`config.mk`:
```
export PLATFORM = ihp-sg13g2
export DESIGN_NAME = qpoint_lif_neuron
export DESIGN_NICKNAME = d
export VERILOG_FILES = /design/src/rtl/qpoint_lif_neuron.sv
export SDC_FILE = /design/constraint.sdc
export NUM_CORES = 1
export LEC_CHECK = 0
export ABC_AREA = 0
export ABC_CLOCK_PERIOD_IN_PS = 5000
export BUFFER_PORTS_ARGS = -buffer_cell sg13g2_buf_2
export CAP_MARGIN = 40
export CORE_MARGIN = 20
export CORE_UTILIZATION = 45
export DETAILED_ROUTE_END_ITERATION = 8
export GPL_TIMING_DRIVEN = 1
export MAX_ROUTING_LAYER = Metal4
export PLACE_DENSITY = 0.74
export SLEW_MARGIN = 25
export SYNTH_ARGS = -nofsm -noshare
export SYNTH_HDL_FRONTEND = slang
export SYNTH_SLANG_ARGS = --single-unit
```
`constraint.sdc`:
```
create_clock -name clk -period 5 [get_ports clk]
set_input_delay 1 -clock clk [delete_from_list [all_inputs] [get_ports clk]]
set_output_delay 1 -clock clk [all_outputs]
set_load 0.005 [all_outputs]
```
`src/rtl/qpoint_lif_neuron.sv`:
```
// Leaky integrate-and-fire neuron fed by the Q-point synaptic adder.
// Optional macro LIF_SPIKE_COUNT_EN adds a saturating 16-bit spike counter output.
//
// state     | meaning
// ----------+------------------------------------------------------------
// INTEGRATE | accepting samples; leak, add, saturate, compare to threshold
// REFRACT   | post-spike hold-off; input blocked, membrane held at V_RESET
module qpoint_lif_neuron #(
  parameter int IN_WIDTH      = 9,
  parameter int FRAC          = 4,
  parameter int MEM_WIDTH     = 12,
  parameter int THRESH        = 256,
  parameter int V_RESET       = 0,
  parameter int LEAK_SHIFT    = 3,
  parameter int REFRAC_CYCLES = 2
) (
  input  logic                        clk,
  input  logic                        rst,
  input  logic                        in_valid,
  input  logic signed [IN_WIDTH-1:0]  in_current,
  output logic                        in_ready,
  output logic                        spike,
  output logic signed [MEM_WIDTH-1:0] membrane,
`ifdef LIF_SPIKE_COUNT_EN
  output logic [15:0]                 spike_count,
`endif
  output logic                        refractory
);

  localparam int CW = (REFRAC_CYCLES > 0) ? $clog2(REFRAC_CYCLES + 1) : 1;
  localparam logic signed [MEM_WIDTH-1:0] THRESH_M  = MEM_WIDTH'(THRESH);
  localparam logic signed [MEM_WIDTH-1:0] V_RESET_M = MEM_WIDTH'(V_RESET);
  localparam logic [CW-1:0]               REFRAC_M  = CW'(REFRAC_CYCLES);

  // FRAC only documents the Q-point; it must still leave room for an integer part.
  if (MEM_WIDTH <= IN_WIDTH) begin : g_chk_width
    $error("MEM_WIDTH must exceed IN_WIDTH");
  end
  if (FRAC >= IN_WIDTH) begin : g_chk_frac
    $error("FRAC must be smaller than IN_WIDTH");
  end

  typedef enum logic {INTEGRATE = 1'b0, REFRACT = 1'b1} state_t;

  state_t                      state_q, state_d;
  logic [CW-1:0]               cnt_q, cnt_d;
  logic signed [MEM_WIDTH-1:0] v_q, v_d;
  logic                        spike_q, spike_d;

  logic signed [MEM_WIDTH-1:0] leak;
  logic signed [MEM_WIDTH:0]   sum;
  logic signed [MEM_WIDTH-1:0] v_next;
  logic                        fire;

  always_comb begin
    leak = v_q >>> LEAK_SHIFT;
    sum  = (MEM_WIDTH+1)'(v_q) - (MEM_WIDTH+1)'(leak) + (MEM_WIDTH+1)'(in_current);
    // Overflow shows up as disagreement between the guard bit and the MEM_WIDTH sign bit.
    if (sum[MEM_WIDTH] != sum[MEM_WIDTH-1]) begin
      v_next = sum[MEM_WIDTH] ? {1'b1, {(MEM_WIDTH-1){1'b0}}}
                              : {1'b0, {(MEM_WIDTH-1){1'b1}}};
    end else begin
      v_next = sum[MEM_WIDTH-1:0];
    end
    fire = (v_next >= THRESH_M);
  end

  always_comb begin
    state_d = state_q;
    cnt_d   = cnt_q;
    v_d     = v_q;
    spike_d = 1'b0;
    case (state_q)
      INTEGRATE: begin
        if (in_valid) begin
          if (fire) begin
            spike_d = 1'b1;
            v_d     = V_RESET_M;
            if (REFRAC_CYCLES > 0) begin
              state_d = REFRACT;
              cnt_d   = REFRAC_M;
            end
          end else begin
            v_d = v_next;
          end
        end
      end
      REFRACT: begin
        if (cnt_q <= CW'(1)) begin
          state_d = INTEGRATE;
          cnt_d   = '0;
        end else begin
          cnt_d = cnt_q - CW'(1);
        end
      end
      default: state_d = INTEGRATE;
    endcase
  end

  always_ff @(posedge clk) begin
    if (rst) begin
      state_q <= INTEGRATE;
      cnt_q   <= '0;
      v_q     <= '0;
      spike_q <= 1'b0;
    end else begin
      state_q <= state_d;
      cnt_q   <= cnt_d;
      v_q     <= v_d;
      spike_q <= spike_d;
    end
  end

`ifdef LIF_SPIKE_COUNT_EN
  logic [15:0] spk_cnt_q, spk_cnt_d;

  always_comb begin
    spk_cnt_d = spk_cnt_q;
    if (spike_d && (spk_cnt_q != 16'hFFFF)) spk_cnt_d = spk_cnt_q + 16'd1;
  end

  always_ff @(posedge clk) begin
    if (rst) spk_cnt_q <= '0;
    else     spk_cnt_q <= spk_cnt_d;
  end

  assign spike_count = spk_cnt_q;
`endif

  assign in_ready   = (state_q == INTEGRATE);
  assign refractory = (state_q == REFRACT);
  assign spike      = spike_q;
  assign membrane   = v_q;

endmodule

```
==> results.cfg, run 1 <==
[run_status]
outcome = completed

[worst_setup_path]
critPathArrivalTime_ns = 3.16
cp.required_ns = 5.06
crit_family = compound AO/OA/AOI/OAI gates
max_stage_delay_ns = 0.47
crit_chain = buf_2 -> nor2_1 -> o21ai_1 -> xnor2_1 -> a221oi_1 -> o21ai_1 -> or3_1 -> and4_2 -> a221oi_1 -> nor4_2 -> or3_1
path_buf_inv = 1
crit_path_end_kind = flip-flop
crit_path_top_delay_cell = a221oi_1
critPathMaxFanout = 8
path_class = input port to flip-flop
start_kind = input port

[synth]
synthesis.area_sq_mm = 0.00352
seq_area_frac_synth = 0.223
synth_common_cells = nor2_1 (27), o21ai_1 (26), nand2_1 (25), a21oi_1 (23), xnor2_1 (22)
synth_seq_cells = 16
synth_top_cell_by_area = dfrbpq_1
yosys_warnings = 1
synthTopCellsByArea = dfrbpq_1 (22%), xnor2_1 (9.1%), o21ai_1 (6.7%)
synth.avg_cell_area_sq_um = 12.2
synth-main-ff-cell = dfrbpq_1
ys_types = 35
synth_top_cell_area_share = 0.223
yosysMostFrequentCell = nor2_1
synth_cells = 288

[timing]
fin_crit_sh = 0.619
fmax_mhz = 323
grt_setup_unrepaired = no
finalSetupViolCount = 0
worst_pin_slew_ns = 0.563
fin_skew_ns = 0.00316
setup_tns_ns = 0
fanout_violations = 0
drv_slew = 0
slew_headroom = 0.775
fin_hold_ws_ns = 0.314
final_hold_viol_count = 0
period_needed_ns = 3.09

[cts]
clk_path_buf_depth = 2
post-cts-setup-buffers = 0
insertion_delay_ns = 0.18
cts_buffers = 5
cts_root_buffer = buf_4
htreeDepth = 2
cts_tree = done
cts_hold_buf = 0
clkSlewWorstSetupHoldPaths_ns = 0.04
cts_sinks = 16
cts_resized = 0

[drt]
vias = 2045
drt_iter0_markers = 129
via_per_inst = 6.14
antenna_left = 0
wl_per_cell_microns = 21.5
wirelength_microns = 7150
first_pass_iters = 4
drc_errors = 0

[global_route]
grt_pass1_wl_microns = 11400
grt_util_all_layers = 0.0829
antenna_found_initial = 0
grt_overflow = 0
grt_start_max_net_pins = 9
grt_pass1_vias = 1999

[pwr]
leakage_nw = 223
p_total_mw = 1.06
ir_drop_mv = 1.74
pwr_density_cell_mw_per_mm2 = 274

[floorplan]
die_area_sq_mm = 0.0165
die_w_microns = 128
core_sq_mm = 0.00730
io_pins = 27
rows = 22
start_util = 0.482
taps = 0
die_h_microns = 128

[finish]
drive_gt1_frac = 0.114
area_growth_pct = 10.1
layout.nets = 347
stdcell_count = 333
antenna_cells = 0

[placement]
dp_hpwl_microns = 5820
io_buffers = 26
place.gp.congestion = 0.591
placed_cells = 328

[worst_hold_path]
hold_class = flip-flop to flip-flop

[job]
maxCapViolCount = 0
state kept, by name (all words and copies together) (netlist names):
name and count:
refractory 1, membrane 12, spike 1, cnt_q 2
layer usage:
layer | wire, microns | GRT usage
Metal2 | 4020 | 0.161
Metal3 | 2840 | 0.0847
Metal4 | 299 | 0.00261
Metal5 | 0 | -
cell families after synthesis:
group | count (synthesis) | share of synthesized area
buffers and inverters | 29 | 0.0680
multiplexers | 1 | 0.00515
AO/OA/AOI/OAI | 78 | 0.233
flip-flops | 16 | 0.223
XOR/XNOR | 29 | 0.120
AND/OR/NAND/NOR | 134 | 0.349
other | 1 | 0.00206
metrics by stage:
step	area, sq um	setup WS [ns]	utilization
2_1_floorplan	3630	2.36	-
3_3_place_gp	3800	1.81	0.521
3_5_place_dp	3800	1.75	0.521
4_1_cts	3880	1.93	0.531
5_1_grt	3880	1.75	0.531
6_report	3880	1.91	0.531
layout make-up:
cell class / count / area (sq um)
clock buffer: 5 / 72.6
timing repair buffer: 40 / 337
tie: 16 / 116
sequential: 16 / 784
inverter: 14 / 76.2
fill: 469 / 3430
multi-input combinational: 242 / 2490
worst reg2reg max path, stage by stage, from the launching register on:
cell      delay [ns]
dfrbpq_1        0.22
buf_1           0.14
or2_1           0.15
a21oi_1         0.19
nor2_1          0.09
a21o_1          0.12
a221oi_1        0.22
o21ai_1         0.17
or3_1           0.18
and4_2          0.13
a221oi_1        0.47
nor4_2          0.15
or3_1           0.17
path summary, 6_finish.rpt:
check	startpoint	cells past startpoint	slack, ns	endpoint
setup / recovery	in_current[2]	11	1.91	membrane[6]
hold reg to reg	cnt_q[1]	2	0.31	cnt_q[1]
hold / removal	cnt_q[1]	2	0.31	cnt_q[1]
setup reg to reg	membrane[4]	12	2.49	membrane[6]
power breakdown:
group | switching (mW) | internal (mW)
clock network | 0.0294 | 0.0366
registers | 0.0331 | 0.239
logic | 0.420 | 0.304
total | 0.483 | 0.579
cell usage in the layout, fill, tap and decap left out, types with 7 or more instances in the layout:
| cell type | instances |
|---|---|
| a21o_1 | 10 |
| a21oi_1 | 23 |
| a221oi_1 | 12 |
| a22oi_1 | 7 |
| and2_1 | 9 |
| buf_1 | 14 |
| buf_2 | 26 |
| dfrbpq_1 | 16 |
| inv_1 | 14 |
| nand2_1 | 25 |
| nand2b_1 | 12 |
| nor2_1 | 27 |
| nor3_1 | 17 |
| o21ai_1 | 26 |
| tiehi | 16 |
| xnor2_1 | 22 |
| xor2_1 | 7 |
Power figures use the tool's default switching activity.
==> run 2: changes to the inputs <==
Settings changed: ABC_CLOCK_PERIOD_IN_PS 5000 to 3100.
Clock period 5 ns to 3.1 ns, I/O delays scaled along.
==> results.cfg, run 2 (same netlist as run 1, synthesis figures left out) <==
[cts]
cts_tree = done
cts_sinks = 16
post-cts-setup-buffers = 0
cts_resized = 0
cts_root_buffer = buf_4
clkSlewWorstSetupHoldPaths_ns = 0.04
insertion_delay_ns = 0.19
clk_path_buf_depth = 2
htreeDepth = 2
cts_buffers = 5
cts_hold_buf = 0

[timing]
setup_tns_ns = 0
fanout_violations = 0
slew_headroom = 0.862
fin_skew_ns = 0.00582
fin_crit_sh = 0.813
final_hold_viol_count = 0
setup_ws_ns = 0.579
drv_slew = 0
finalSetupViolCount = 0
grt_setup_unrepaired = no
worst_pin_slew_ns = 0.346
fmax_mhz = 397
period_needed_ns = 2.52

[pwr]
leakage_nw = 224
p_sw_frac = 0.455
power_frac_comb = 0.688
p_int_mw = 0.943
ir_drop_mv = 4.72
p_switching_mw = 0.786
clkPwrFrac = 0.061
pwr_density_cell_mw_per_mm2 = 445
seq_power_share = 0.251
p_total_mw = 1.73

[finish]
drive_gt1_frac = 0.114
final_cell_mix = nor2_1 (27), o21ai_1 (26), buf_2 (26)
stdcell_count = 334
area_growth_pct = 10.3
final_common_cell = nor2_1
largest_reg_flops = 12
fin_area_sq_mm = 0.00388
layout.nets = 348
antenna_cells = 0

[floorplan]
core_sq_mm = 0.00730
io_pins = 27
rows = 22
die_area_sq_mm = 0.0165
taps = 0
die_w_microns = 128
start_util = 0.482
die_h_microns = 128

[global_route]
grt_start_max_net_pins = 9
grt_pass1_vias = 2020
grt_pass1_wl_microns = 11400
grt_overflow = 0
antenna_found_initial = 0
grt_util_all_layers = 0.0824

[drt]
drc_errors = 0
wl_metal4_microns = 388
antenna_left = 0
vias = 2149
first_pass_iters = 4
via_per_inst = 6.43
dr_wl_metal3_microns = 2910
drt_iter0_markers = 149
wl_metal2_microns = 3770
wl_per_cell_microns = 21.2
wirelength_microns = 7070
highest_layer = Metal4

[worst_setup_path]
crit_path_end_kind = flip-flop
critPathArrivalTime_ns = 2.59
critPathLaunch = in_current[2]
max_stage_delay_ns = 0.32
path_buf_inv = 2
critPathMaxFanout = 8
crit_path_top_delay_cell = a221oi_1
start_kind = input port
cp.required_ns = 3.17
crit_chain = buf_2 -> nor2_1 -> o21ai_1 -> xnor2_1 -> a221oi_1 -> o21ai_1 -> or3_1 -> and4_2 -> a221oi_1 -> buf_1 -> nor4_2 -> or3_1
crit_family = compound AO/OA/AOI/OAI gates
rr_startpoint = membrane[4]
path_class = input port to flip-flop

[placement]
place.gp.congestion = 0.601
placed_cells = 329
place_ws_ns = 0.400
detailed_place.area_sq_mm = 0.00381
dp_hpwl_microns = 5760
io_buffers = 26

[worst_hold_path]
hold_class = flip-flop to flip-flop
hold_start = cnt_q[1]

[run_status]
outcome = completed

[job]
maxCapViolCount = 0
## run 2: changes by cell type in the layout (fill, tap and decap cells not counted)
cell / before / now
buf_1: 14 / 15
## run 2: path summary, 6_finish.rpt
check	end	slack [ns]	cells after the start
max reg2reg	membrane[6]	0.81	13
max	membrane[6]	0.58	12
min	cnt_q[1]	0.32	2
min reg2reg	cnt_q[1]	0.32	2
## run 2: worst min-delay path, stage by stage, from the launching register on
cell      delay (ns)
dfrbpq_1        0.18
o21ai_1         0.04
a21oi_1         0.06
## run 2: area by class of cell
cell class / instances / area, sq um
Fill cell: 466 / 3420
Multi-Input combinational cell: 242 / 2490
Sequential cell: 16 / 784
Timing Repair Buffer: 41 / 345
Tie cell: 16 / 116
Inverter: 14 / 76.2
Clock buffer: 5 / 72.6
## run 2: power groups by stage
stage	sequential [mW]	clock [mW]	combinational (mW)
floorplan	0.427	0	0.967
global placement	0.437	0	1.16
detailed placement	0.437	0	1.18
CTS	0.435	0.110	1.19
global route	0.441	0.118	1.32
finish	0.433	0.106	1.19
## run 2: layer usage
metal,vias up,GRT usage
Metal5,-,-
Metal2,951,0.156
Metal3,97,0.0876
Metal4,0,0.00174
Metal1,1101,-
## run 2: per-stage QoR
step                      hold slack [ns]  utilization
after global routing                0.342        0.532
after detailed placement            0.305        0.522
final                               0.319        0.532
after floorplan                     0.285            -
after global placement              0.301        0.522
after CTS                           0.316        0.532
==> run 3: changes to the inputs <==
Settings changed: ABC_CLOCK_PERIOD_IN_PS 3100 to 2200, PLACE_DENSITY 0.74 to 0.76.
Clock period 3.1 ns to 2.2 ns, I/O delays scaled along.
==> results.cfg, run 3 (same netlist as run 1, synthesis figures left out) <==
[cts]
cts_buffers = 5
clkSlewWorstSetupHoldPaths_ns = 0.03
clk_path_buf_depth = 2
cts_tree = done
cts_root_buffer = buf_4
htreeDepth = 2
cts_sinks = 16
insertion_delay_ns = 0.19

[floorplan]
die_w_microns = 128
taps = 0
io_pins = 27
core_sq_mm = 0.00730
die_area_sq_mm = 0.0165
die_h_microns = 128
rows = 22
start_util = 0.482

[global_route]
antenna_found_initial = 0
grt_pass1_vias = 2220
grt_overflow = 0
grt_util_all_layers = 0.0897
grt_pass1_wl_microns = 12500
grt_start_max_net_pins = 9

[pwr]
clkPwrFrac = 0.053
power_frac_comb = 0.728
leakage_nw = 194
p_switching_mw = 1.25
p_sw_frac = 0.438
seq_power_share = 0.219
pwr_density_cell_mw_per_mm2 = 638
p_int_mw = 1.60
ir_drop_mv = 4.63
p_total_mw = 2.84

[drt]
wirelength_microns = 7850
drt_iter0_markers = 108
wl_per_cell_microns = 19.5
vias = 2379
drc_errors = 0
first_pass_iters = 4
antenna_left = 0
via_per_inst = 5.90

[worst_setup_path]
start_kind = input port
critPathArrivalTime_ns = 2.18
max_stage_delay_ns = 0.22
path_class = input port to flip-flop
crit_path_top_delay_cell = a221oi_1
cp.required_ns = 2.26
crit_path_end_kind = flip-flop
crit_chain = buf_8 -> nor2b_2 -> o21ai_1 -> a221oi_1 -> nand2_1 -> a221oi_1 -> buf_2 -> o21ai_1 -> or3_1 -> buf_2 -> a221oi_1 -> a221oi_1 -> buf_2 -> buf_1 -> a21o_1 -> a21oi_1
cp_common_cell = a221oi_1
critPathMaxFanout = 7

[finish]
layout.nets = 417
area_growth_pct = 26.5
n_fill_cell = 427
final_common_cell = buf_1
largest_reg_flops = 12
final_cell_mix = buf_1 (74), buf_2 (35), nor2_1 (27)
finalCoreUtilization = 0.610
antenna_cells = 0
drive_gt1_frac = 0.139

[timing]
setup_tns_ns = 0
fin_skew_ns = 0.00527
fin_crit_sh = 0.964
finalSetupViolCount = 0
fmax_mhz = 471
period_needed_ns = 2.12
fanout_violations = 0
worst_pin_slew_ns = 0.303
fin_hold_ws_ns = 0.313
final_hold_viol_count = 0
drv_slew = 0
grt_setup_unrepaired = yes
slew_headroom = 0.879

[worst_hold_path]
hold_class = flip-flop to flip-flop

[placement]
place.gp.congestion = 0.593
io_buffers = 26
dp_hpwl_microns = 6130

[run_status]
outcome = completed

[job]
maxCapViolCount = 0
==> run 3: cell types whose count changed in the layout (fill, tap and decap cells not counted), sizes merged <==
cell  change
buf      +69
==> run 3: final timing paths <==
kind	depth (start not counted)	endpoint	startpoint	slack, ns
worst min register to register	2	membrane[11]	membrane[11]	0.31
worst max-delay path	16	membrane[2]	in_current[1]	0.08
worst max register to register	15	membrane[2]	membrane[4]	0.13
worst min-delay path	2	membrane[11]	membrane[11]	0.31
==> run 3: critical path: cells and delay by family <==
| family | cells | cell delay [ns] |
|---|---|---|
| compound gates | 8 | 0.94 |
| buf+inv | 5 | 0.50 |
| simple gates | 3 | 0.33 |
==> run 3: cell type report <==
class	count	area [sq um]	area share
Tie cell	16	116	0.0261
Timing Repair Buffer	110	878	0.197
Clock buffer	5	72.6	0.0163
Multi-Input combinational cell	242	2530	0.567
Inverter	14	76.2	0.0171
Sequential cell	16	787	0.177
==> run 3: timing repair <==
item                       CTS  global route
setup buffers                0            13
resized for setup            0            13
setup endpoints to repair    0            15
hold buffers                 0             0
==> run 3: power groups by stage <==
stage	registers (mW)	logic, mW	clock network [mW]
after global placement	0.626	1.88	0
after floorplan	0.602	1.36	0
after detailed placement	0.630	1.91	0
after CTS	0.626	1.93	0.152
final	0.623	2.07	0.150
after global routing	0.635	2.30	0.163
==> run 3: layer usage <==
layer   track usage  up-vias  wire length (microns)
Metal5            -        -                      0
Metal4            0        0                    367
Metal3       0.0946       81                   3150
Metal2        0.173     1060                   4330
Metal1            -     1238                      -
==> run 3: through the flow <==
stage	std cells	area, sq um	setup slack, ns
4_1_cts	390	4300	0.0453
3_5_place_dp	385	4230	-0.0885
6_report	403	4460	0.0784
3_3_place_gp	385	4230	-0.0560
2_1_floorplan	303	3630	0.125
5_1_grt	403	4460	-0.0282
